### config.mk
export PLATFORM = asap7
export DESIGN_NAME = fwd_scoreboard
export DESIGN_NICKNAME = d
export VERILOG_FILES = /design/src/rtl/fwd_scoreboard.sv
export SDC_FILE = /design/constraint.sdc
export NUM_CORES = 1
export LEC_CHECK = 0
export BUFFER_PORTS_ARGS = -buffer_cell BUFx4_ASAP7_75t_R
export CAP_MARGIN = 20
export CORE_ASPECT_RATIO = 0.5
export CORE_MARGIN = 1
export CORE_UTILIZATION = 48
export CORNER = WC
export DETAILED_ROUTE_END_ITERATION = 8
export PLACE_DENSITY = 0.83
export SYNTH_ARGS = -nofsm -noshare
export SYNTH_HDL_FRONTEND = slang
export SYNTH_SLANG_ARGS = --single-unit
### constraint.sdc
# times in ps, capacitances in fF
create_clock -name clk -period 720 [get_ports clk]
set_clock_uncertainty 5 [all_clocks]
set_input_delay 36 -clock clk [delete_from_list [all_inputs] [get_ports clk]]
set_output_delay 36 -clock clk [all_outputs]
set_load 10 [all_outputs]
### src/rtl/fwd_scoreboard.sv
// fwd_scoreboard: EX operand forwarding from MA/WB tags with load-use stall and stall statistics
module fwd_scoreboard #(
  parameter int NPORT = 2,
  parameter int DW = 32,
  parameter int RW = 5,
  parameter bit LOAD_FWD_MA = 1'b0
) (
  input  logic                clk,
  input  logic                rst_n,
  input  logic                ex_valid,
  input  logic [RW-1:0]       ex_rd,
  input  logic                ex_wen,
  input  logic                ex_load,
  input  logic [NPORT*RW-1:0] ex_src,
  input  logic [NPORT*DW-1:0] ex_rf_data,
  input  logic [DW-1:0]       ma_val_rf_w_tmp,
  input  logic [DW-1:0]       ma_mem_rdata,
  input  logic [DW-1:0]       wb_val_rf_data_w,
  input  logic                flush,
  input  logic                stat_clr,
  output logic [NPORT*DW-1:0] ex_fwd,
  output logic                ex_stall,
  output logic [NPORT*2-1:0]  fwd_sel,
  output logic [31:0]         stat_stall
);
  logic          ma_v, ma_wen, ma_load, wb_v, wb_wen;
  logic [RW-1:0] ma_rd, wb_rd;
  logic [NPORT-1:0] ld_hit;
  for (genvar p = 0; p < NPORT; p++) begin : g_port
    logic [RW-1:0] src;
    logic          ma_hit, wb_hit;
    logic [1:0]    sel;
    assign src    = ex_src[p*RW +: RW];
    assign ma_hit = ma_v && ma_wen && ma_rd == src && src != '0;
    assign wb_hit = wb_v && wb_wen && wb_rd == src && src != '0;
    assign ld_hit[p] = ma_hit && ma_load && !LOAD_FWD_MA;
    // an unforwardable load hit falls back to RF data; the stall discards it anyway
    assign sel = ma_hit ? (ma_load ? (LOAD_FWD_MA ? 2'd3 : 2'd0) : 2'd1) : wb_hit ? 2'd2 : 2'd0;
    assign fwd_sel[p*2 +: 2] = sel;
    assign ex_fwd[p*DW +: DW] = src == '0 ? '0 :
                                sel == 2'd1 ? ma_val_rf_w_tmp :
                                sel == 2'd2 ? wb_val_rf_data_w :
                                sel == 2'd3 ? ma_mem_rdata : ex_rf_data[p*DW +: DW];
  end
  assign ex_stall = ex_valid && |ld_hit;
  always_ff @(posedge clk or negedge rst_n)
    if (!rst_n) begin
      ma_v    <= 1'b0;
      ma_rd   <= '0;
      ma_wen  <= 1'b0;
      ma_load <= 1'b0;
      wb_v    <= 1'b0;
      wb_rd   <= '0;
      wb_wen  <= 1'b0;
    end else begin
      ma_v    <= !flush && ex_valid && !ex_stall;
      ma_rd   <= ex_rd;
      ma_wen  <= ex_wen;
      ma_load <= ex_load;
      wb_v    <= !flush && ma_v;
      wb_rd   <= ma_rd;
      wb_wen  <= ma_wen;
    end
  always_ff @(posedge clk or negedge rst_n)
    if (!rst_n) stat_stall <= '0;
    else if (stat_clr) stat_stall <= '0;
    else if (ex_stall && stat_stall != 32'hFFFF_FFFF) stat_stall <= stat_stall + 32'd1;
endmodule

==> results.md, run 1 <==
- Routability cong.: 0.608
- DP HPWL: about 1600 um
- Final Core Density: 0.690
- Synthesized area per cell: between 0.1 and 0.15 um2
- Worst hold path class: primary input to register
- Sum of negative setup slack: 0 ps
- Post-CTS Setup Bufs: 0
- Clk pin slew, worst setup/hold paths: ~43 ps
- Fin nets: 1049
- Dominant cells by area after synthesis: DFFASRHQNx1, OA21x2, AO21x1
- CTS tree: built
- First drt pass iteration count: 4
- Slew headroom: 0.382
- Fmax: 1440 MHz
- Diodes inserted: 0
- Largest stage delay, worst path: 120 ps
- Vias in the first global route: 6367
- Predominant post-synthesis flop cell: DFFASRHQNx1
- Die area: 199 um2
- Post-Syn Area: 69.0 um2
- Synth warn: 1
- Worst skew pair latency: 85 ps
- Unrepaired setup endpoints after global routing: false
- Die Ht: around 10 um
- Vias: 6962
- Yosys reg bits: 47
- CTS sink cnt: between 40 and 50
- Share of the synthesized area in the top cell type: 0.258
- CP arrival: approximately 650 ps
- Io pins: 283
- Startpoint types: register
- CTS Buffer Depth: 2
- Mapped Cells: 582
- Fin. Hold Viols: 0
- Root Buffer: BUFx4
- Seq/Total Area, Yosys: 0.258
- Status: finished, final reports clean
- Synth area leader: DFFASRHQNx1
- Commonest cells post-synth: OA21x2, AO21x1, DFFASRHQNx1
- H-Tree Depth: 2
- Critical path, cell by cell: XOR2x2 -> AND4x1 -> AND4x1 -> BUFx2 -> AND3x1 -> AO21x1 -> OA21x2 -> BUFx4
- DR WL M4: 262 um
- Final non-filler cell total: 930
- Placed cell area: roughly 95 um2
- Setup violators final: 0
- Tcrit/Tclk final: 0.965
- CTS buffer count: 5
- Slew Viols, Final: 0
- Count leader, synth: OA21x2
- DR WL/cell: 2.30 um
- Area grow syn2layout: 41.5%
- Largest net degree at the start of global routing: 43
- Worst Path Buf+Inv: 2
- Row count: 31
- Initial DRC Count: 131
- CP max FO: 32
- Initial Utilization: 0.488
- Peak supply drop: 0.000608 V
- Die X: about 19 um
- Vias per inst: about 7.5
- Total track usage: 0.126
- Drt total wl: 2140 um
- Crit path top cell by count: AND4x1
- Port buffer count: 250
- Share of cells above drive strength 1: 0.596
- Crit. End Element: output port
- Max-cap viol count: 0
- Worst-margin pin slew: 198 ps
- Crit Path Class: register to output port
- Post-synth ARST share: 1.00
- DRC viols: 0
- Final global-route overflow total: 0
- Final Cell Area: 97.7 um2
- Dpl cells: 899
- Core area: 141 um2
- First-pass GRT wire length: between 3000 and 4000 um
- Routed M2 length: 719 um
- Critical path's top delay family: simple AND/OR/NAND/NOR gates
- Tmin final: 695 ps
- DR WL M3: 964 um
- P_leak: 1330 nW
- Remaining antenna violation count after routing: 0
- Req. time, crit path: 679 ps
- Critical path's slowest cell: DFFASRHQNx1
- Distinct cells, synth: 37
- PwrDens: 1560 nW/um2
report_power, final:
part	switching (W)	internal [W]
Clock	0.0000203	0.0000156
Sequential	0.00000113	0.0000377
Combinational	0.0000370	0.0000389
Total	0.0000585	0.0000923
tightest hold or removal path: cells and delay by family:
family | cells | cell delay, ps
buffers and inverters | 3 | 89
through the flow:
step | hold WS [ps] | total power (W) | worst slack, ps
after CTS | 0.0648 | 0.000152 | 17.2
after global routing | 2.55 | 0.000156 | 6.63
after detailed placement | 49.7 | 0.000115 | 116
after global placement | 49.6 | 0.000115 | 119
final | 5.92 | 0.000152 | 24.8
after floorplan | 2.75 | 0.0000843 | 166
flip-flops by register name (all words and copies together) (netlist names):
name,flops
ma_wen,1
ma_v,1
wb_rd,5
ma_rd,5
stat_stall,32
wb_wen,1
ma_load,1
wb_v,1
path summary, 6_finish.rpt:
path | endpoint | startpoint | cells past startpoint | slack, ps
max reg2reg | stat_stall[19] | stat_stall[0] | 6 | 117
min | ma_load | ex_load | 3 | 6
min reg2reg | wb_wen | ma_wen | 1 | 73
min in group asynchronous | stat_stall[9] | rst_n | 4 | 8
max | ex_fwd[5] | wb_rd[4] | 8 | 25
max in group asynchronous | stat_stall[17] | rst_n | 5 | 613
placed cells by master (no fill, tap or decap), types with 3 or more instances in the layout:
cell,count
NAND3x1,3
OR2x4,3
OR2x2,6
OA21x2,130
AND4x1,7
OA211x2,12
OR4x2,4
INVx1,44
XNOR2x2,6
BUFx2,34
BUFx4,255
AND2x2,36
AOI221x1,3
OR5x1,5
OAI21x1,16
OR4x1,15
AO21x1,71
AOI211x1,4
AND3x1,45
OR3x1,22
NOR3x1,3
DFFASRHQNx1,47
XOR2x2,17
TIEHIx1,47
NOR2x1,10
AOI21x1,4
routing by layer:
metal,vias up,share of wire,GRT usage
M7,-,0,0
M6,4,0,0
M5,4,0.090,0.0640
M4,181,0.12,0.0334
M3,638,0.45,0.246
M2,3550,0.34,0.275
M1,2585,-,-
cell families (layout without fill, tap and decap cells):
| kind of cell | count (synthesis) | count (layout) | synth area share |
|---|---|---|---|
| buf+inv | 101 | 341 | 0.0938 |
| xor+xnor | 23 | 23 | 0.0535 |
| other cells | 1 | 47 | 0.000634 |
| flops | 47 | 47 | 0.258 |
| simple gates | 166 | 166 | 0.228 |
| compound gates | 244 | 244 | 0.366 |
layout make-up:
type / count / area, um2
inverters: 46 / 2.04
flip-flops and latches: 47 / 17.8
repair buffers: 287 / 28.3
well taps: 62 / 1.81
clock buffers: 6 / 0.714
fillers: 787 / 43.8
clock inverters: 2 / 0.175
multi-input cells: 433 / 44.7
tie cells: 47 / 2.06
repair_timing:
| action | CTS | global route |
|---|---|---|
| endpoints found under the setup margin | 0 | 49 |
| endpoints found under the hold margin | 62 | 3 |
| hold buffers | 22 | 1 |
Note: power is estimated with default switching activity, not from simulation.
==> run 2: changes to the inputs <==
Settings changed: CORE_UTILIZATION 48 to 30, HOLD_SLACK_MARGIN set to 10.0, PLACE_DENSITY 0.83 to not set.
Clock period 720 ps to 665 ps, I/O delays scaled along.
==> run 2 against run 1 <==
Cell count up 2.0%. Core utilization down 25 points. Routed wire length up 12%. Cell area up 1.3%. Clock power up 35%. Global-route usage down 3.3 points. Sequential cell count unchanged. Worst hold slack better by 1.1 ps. Register-to-register slack worse by 55 ps. Non-clock buffer count up 3. Critical endpoint is now ex_fwd[2]. Largest power group unchanged.
==> results.md, run 2 (synthesis results as in run 1) <==
- Status: finished, final reports clean
- Setup violators final: 0 (unchanged)
- M2 Usage GRT: 0.198 (-0.0779)
- Remaining antenna violation count after routing: 0 (unchanged)
- Root Buffer: BUFx8
- Total track usage: 0.0935 (-0.0327)
- Max-cap viol count: 0 (unchanged)
- Critical path's top delay family: simple AND/OR/NAND/NOR gates
- Die X: 23.4 um (+24%)
- CTS tree: built
- Crit path to: ex_fwd[2]
- Peak supply drop: 0.000958 V (+58%)
- Most frequent cells in the layout: BUFx4, OA21x2, AO21x1
- CP max FO: 19 (-41%)
- Worst hold path class: primary input to asynchronous set/reset pin
- Worst skew pair latency: 71 ps (-14 ps)
- Vias in the first global route: 6730 (+5.7%)
- Vias per inst: 7.44 (-0.64%)
- Grt M3 use: 0.189 (-0.0573)
- Initial Utilization: 0.306 (-0.181)
- Sum of negative setup slack: 0 ps (unchanged)
- Fin nets: 1052 (+0.29%)
- Reg with most FFs: stat_stall
- Crit Path Class: register to output port
- Final Core Density: 0.439 (-0.251)
- Clk pin slew, worst setup/hold paths: 29 ps (-15 ps)
- Reg2Reg Launch Point: stat_stall[0]
- Routability cong.: 0.567 (-6.7%)
- Largest net degree at the start of global routing: 48 (+12%)
- Unrepaired setup endpoints after global routing: false
- Final global-route overflow total: 0 (unchanged)
- Area grow syn2layout: 43.3%
- DRC viols: 0 (unchanged)
- Tmin final: 647 ps
- CTS sink cnt: 47 (unchanged)
- Worst r2r dst: stat_stall[19]
- Die Ht: 12.7 um (+21%)
- Core area: 225 um2 (+59%)
- M4 Use GR: 0.0221 (-0.0113)
- CTS buffer count: 5 (unchanged)
- Critical path's slowest cell: DFFASRHQNx1
- PwrDens: 1760 nW/um2 (+13%)
- Share of cells above drive strength 1: 0.598 (+0.00254)
- Fin. Hold Viols: 0 (unchanged)
- Startpoint types: register
- Grt peak-use layer: M2
- Diodes inserted: 0 (unchanged)
- Worst-margin pin slew: 189 ps (-8.29 ps)
- Tcrit/Tclk final: 0.973
- CP arrival: 609 ps (-45 ps)
- Commonest non-fill, non-tap cell in the layout: BUFx4
- CTS Buffer Depth: 2 (unchanged)
- Slew headroom: 0.408 (+0.0259)
- Logic depth of the worst path, buffers included: 8 (unchanged)
- Io pins: 283 (unchanged)
- First drt pass iteration count: 4 (unchanged)
- DR WL/cell: 2.52 um (+9.4%)
- Fin worst setup slack: 17.9 ps (-6.90 ps)
- Port buffer count: 250 (unchanged)
- Post-Place Worst Slack: 73.1 ps (-42.8 ps)
- Cells on worst reg2reg path: 6 (unchanged)
- Vias: 7059 (+1.4%)
- P_leak: 1360 nW (+1.6%)
- Slew Viols, Final: 0 (unchanged)
- DP HPWL: 1810 um (+14%)
- Crit. End Element: output port
- Largest stage delay, worst path: 115 ps (-5 ps)
- Largest register FFs: 32 (unchanged)
- Die area: 298 um2 (+50%)
- Row count: 39 (+26%)
- H-Tree Depth: 2 (unchanged)
- Regs by FF count: stat_stall: 32 flops, ma_rd: 5 flops, wb_rd: 5 flops
- Worst Path Buf+Inv: 2 (unchanged)
- Initial DRC Count: 173 (+32%)
- Crit. Startpoint: ma_rd[4]
- Fmax: 1550 MHz
- Power, Total: 0.000174 W (+14%)
- Drt total wl: 2390 um (+12%)
- Req. time, crit path: 627 ps (-52 ps)
- Critical path, cell by cell: XOR2x2 -> AND4x1 -> NAND3x1 -> NAND2x1 -> BUFx3 -> AO21x1 -> OA21x2 -> BUFx4
- First-pass GRT wire length: 3610 um (+11%)
- Worst R2R Setup Slack: 62 ps (-55 ps)
-- run 2: power breakdown --
group	switching (W)	total (W)	internal, W
clock	0.0000255	0.0000484	0.0000228
sequential	0.00000117	0.0000423	0.0000411
combinational	0.0000400	0.0000832	0.0000419
-- run 2: worst min-delay path by stage --
stage	endpoint	start
finish	stat_stall[0]	rst_n
global route	stat_stall[0]	rst_n
global placement	ma_rd[3]	ex_rd[3]
CTS	stat_stall[31]	stat_clr
floorplan	ma_load	rst_n
detailed placement	ma_rd[2]	ex_rd[2]
-- run 2: routing by layer --
| metal | share of wire | routed length (um) |
|---|---|---|
| M2 | 0.36 | 861 |
| M3 | 0.47 | 1110 |
| M4 | 0.080 | 191 |
| M5 | 0.093 | 221 |
| M6 | 0 | 0 |
| M7 | 0 | 0 |
-- run 2: final cells by class --
| class | count | area, um2 |
|---|---|---|
| Clock buffer | 5 | 0.875 |
| Tie cell | 47 | 2.06 |
| Fill cell | 1180 | 126 |
| Timing Repair Buffer | 290 | 28.6 |
| Tap cell | 78 | 2.27 |
| Clock inverter | 3 | 0.554 |
| Multi-Input combinational cell | 433 | 44.7 |
| Sequential cell | 47 | 17.8 |
| Inverter | 46 | 2.04 |
-- run 2: repair_timing --
action	4_1_cts	5_1_grt
endpoints found under the setup margin	21	64
endpoints found under the hold margin	62	0
hold buffers	18	0
gates resized for setup	3	2
setup buffers	0	1
-- run 2: worst register-to-register path, delay by kind of cell (launching register included) --
kind	cells	stage delay (ps)
flops	1	117
simple gates	5	411
compound gates	1	63
-- run 2: through the flow --
stage,hold WS [ps],instances,area (um2)
3_3_place_gp,46.8,922,96.0
4_1_cts,13.5,948,98.8
2_1_floorplan,0.00219,628,71.0
3_5_place_dp,46.9,922,96.0
6_report,6.98,949,98.9
5_1_grt,14.1,949,98.9
==> run 3: changes to the inputs <==
Settings changed: BUFFER_PORTS_ARGS -buffer_cell BUFx4_ASAP7_75t_R to -buffer_cell BUFx3_ASAP7_75t_R, CORE_MARGIN 1 to 2.
==> run 3 against run 2 <==
Core utilization shrank 1.3 points. Clock power down 5.8%. First-iteration DRC count down 20%. Die area is 26% higher.
==> results.md, run 3 (synthesis results as in run 1) <==
- Status: finished, final reports clean
- Req. time, crit path: 627 ps (about the same)
- Diodes inserted: 0 (unchanged)
- Net Switching: 0.0000656 W (-1.7%)
- Largest net degree at the start of global routing: 48 (unchanged)
- H-Tree Depth: 2 (unchanged)
- Root Buffer: BUFx8
- Regs by FF count: stat_stall: 32 flops, ma_rd: 5 flops, wb_rd: 5 flops
- Sequential share of power: 0.252 (+0.009)
- Io pins: 283 (unchanged)
- Die Ht: 14.7 um (+16%)
- P_int: 0.000101 W (-4.1%)
- Fin. Hold Viols: 0 (unchanged)
- Power, Total: 0.000168 W (-3.2%)
- DR WL/cell: 2.76 um (+9.8%)
- Worst-margin pin slew: 236 ps (+46.6 ps)
- Sum of negative setup slack: 0 ps (unchanged)
- Cells on worst reg2reg path: 6 (unchanged)
- CTS buffer count: 5 (unchanged)
- Vias in the first global route: 6645 (-1.3%)
- Largest register FFs: 32 (unchanged)
- Area grow syn2layout: 39.1%
- Unrepaired setup endpoints after global routing: false
- DR WL M4: 215 um (+13%)
- Commonest non-fill, non-tap cell in the layout: BUFx3
- Tmin final: 650 ps (+2.95 ps)
- Worst R2R Setup Slack: 88 ps (+26 ps)
- Slew Viols, Final: 0 (unchanged)
- Most frequent cells in the layout: BUFx3, OA21x2, AO21x1
- Die X: 25.4 um (+8.5%)
- Initial DRC Count: 139 (-20%)
- Combinational fraction of design power: 0.477 (about the same)
- CP max FO: 32 (+13)
- Fin nets: 1064 (+1.1%)
- Initial Utilization: 0.306 (unchanged)
- WHS Path Cells: 3
- Port buffer count: 250 (unchanged)
- Remaining antenna violation count after routing: 0 (unchanged)
- Final global-route overflow total: 0 (unchanged)
- Fmax: 1540 MHz (-0.45%)
- Die area: 375 um2 (+26%)
- Crit. End Element: output port
- CTS sink cnt: 47 (unchanged)
- Share of cells above drive strength 1: 0.604 (+0.00546)
- Total track usage: 0.0808 (-0.0127)
- CTS Buffer Depth: 2 (unchanged)
- Drt total wl: 2660 um (+11%)
- CP arrival: 612 ps (+3 ps)
- Net Sw Frac: 0.390 (+0.00597)
- PwrDens: 1750 nW/um2 (-0.30%)
- Core area: 225 um2 (unchanged)
- Slew headroom: 0.263 (-0.146)
- P_leak: 1290 nW (-5.2%)
- Tcrit/Tclk final: 0.977 (+0.00443)
- Peak supply drop: 0.000938 V (-2.1%)
- Max-cap viol count: 0 (unchanged)
- First-pass GRT wire length: 3840 um (+6.4%)
- Clk pin slew, worst setup/hold paths: 29 ps (about the same)
- Clk pwr share: 0.271 (-0.007)
- Worst skew pair latency: 71 ps (about the same)
- Routability cong.: 0.576 (+1.6%)
- Final Core Density: 0.426 (-0.0128)
- First drt pass iteration count: 3 (-1)
- Reg with most FFs: stat_stall
- Startpoint types: register
- Row count: 39 (unchanged)
- Setup violators final: 0 (unchanged)
- DR WL M3: 1230 um (+11%)
- Crit Path Class: register to output port
- DRC viols: 0 (unchanged)
- Routed M2 length: 859 um (-0.23%)
- CTS tree: built
- DP HPWL: 2090 um (+16%)
- Worst hold path class: primary input to register
- Vias: 7103 (+0.62%)
- Vias per inst: 7.39 (-0.63%)
## run 3: layout make-up
cell class	instances	area (um2)
fillers	1214	129
clock buffers	5	0.875
multi-input cells	433	44.7
inverters	46	2.04
flip-flops and latches	47	17.8
tie cells	47	2.06
clock inverters	3	0.481
well taps	78	2.27
repair buffers	302	25.8
## run 3: path summary, 6_finish.rpt
| kind | from | end |
|---|---|---|
| min in group asynchronous | rst_n | stat_stall[0] |
| max | ma_rd[4] | ex_fwd[17] |
| max reg2reg | stat_stall[0] | stat_stall[21] |
| max in group asynchronous | rst_n | stat_stall[17] |
| min reg2reg | ma_wen | wb_wen |
| min | ex_load | ma_load |
## run 3: timing repair
item / CTS / global route
setup endpoints to repair: 0 / 51
hold endpoints to repair: 64 / 0
hold buffers: 26 / 0
setup buffers: 0 / 1
resized for setup: 0 / 4
## run 3: critical path, cell delays in order, from the launching register on
cell and delay (ps):
DFFASRHQNx1 116, XOR2x2 63, AND4x1 68, AND3x1 56, NAND2x1 26, BUFx4f 59, OA21x2 57, OA21x2 28
BUFx3 45
## run 3: through the flow
| stage | hold WS [ps] | setup slack [ps] | cells | instance area (um2) |
|---|---|---|---|---|
| 6_report | 10.6 | 15.0 | 961 | 96.0 |
| 5_1_grt | 10.5 | 1.39 | 961 | 96.0 |
| 3_5_place_dp | 33.1 | 80.5 | 926 | 92.6 |
| 4_1_cts | 10.6 | 9.51 | 960 | 95.9 |
| 3_3_place_gp | 32.9 | 83.2 | 926 | 92.6 |
| 2_1_floorplan | 0.00219 | 114 | 628 | 71.0 |
## run 3: power by group through the flow
stage	Clock, W	Combinational [W]	Sequential [W]
floorplan	0	0.0000480	0.0000432
global placement	0	0.0000780	0.0000435
detailed placement	0	0.0000782	0.0000435
CTS	0.0000466	0.0000804	0.0000424
global route	0.0000481	0.0000830	0.0000425
finish	0.0000456	0.0000804	0.0000424
## run 3: per-layer routing
layer / GRT usage / share of wire / vias to the layer above
M1: - / - / 2615
M3: 0.165 / 0.46 / 528
M7: 0 / 0 / -
M5: 0.0566 / 0.13 / 0
M2: 0.157 / 0.32 / 3710
M4: 0.0187 / 0.081 / 250
M6: 0 / 0 / 0
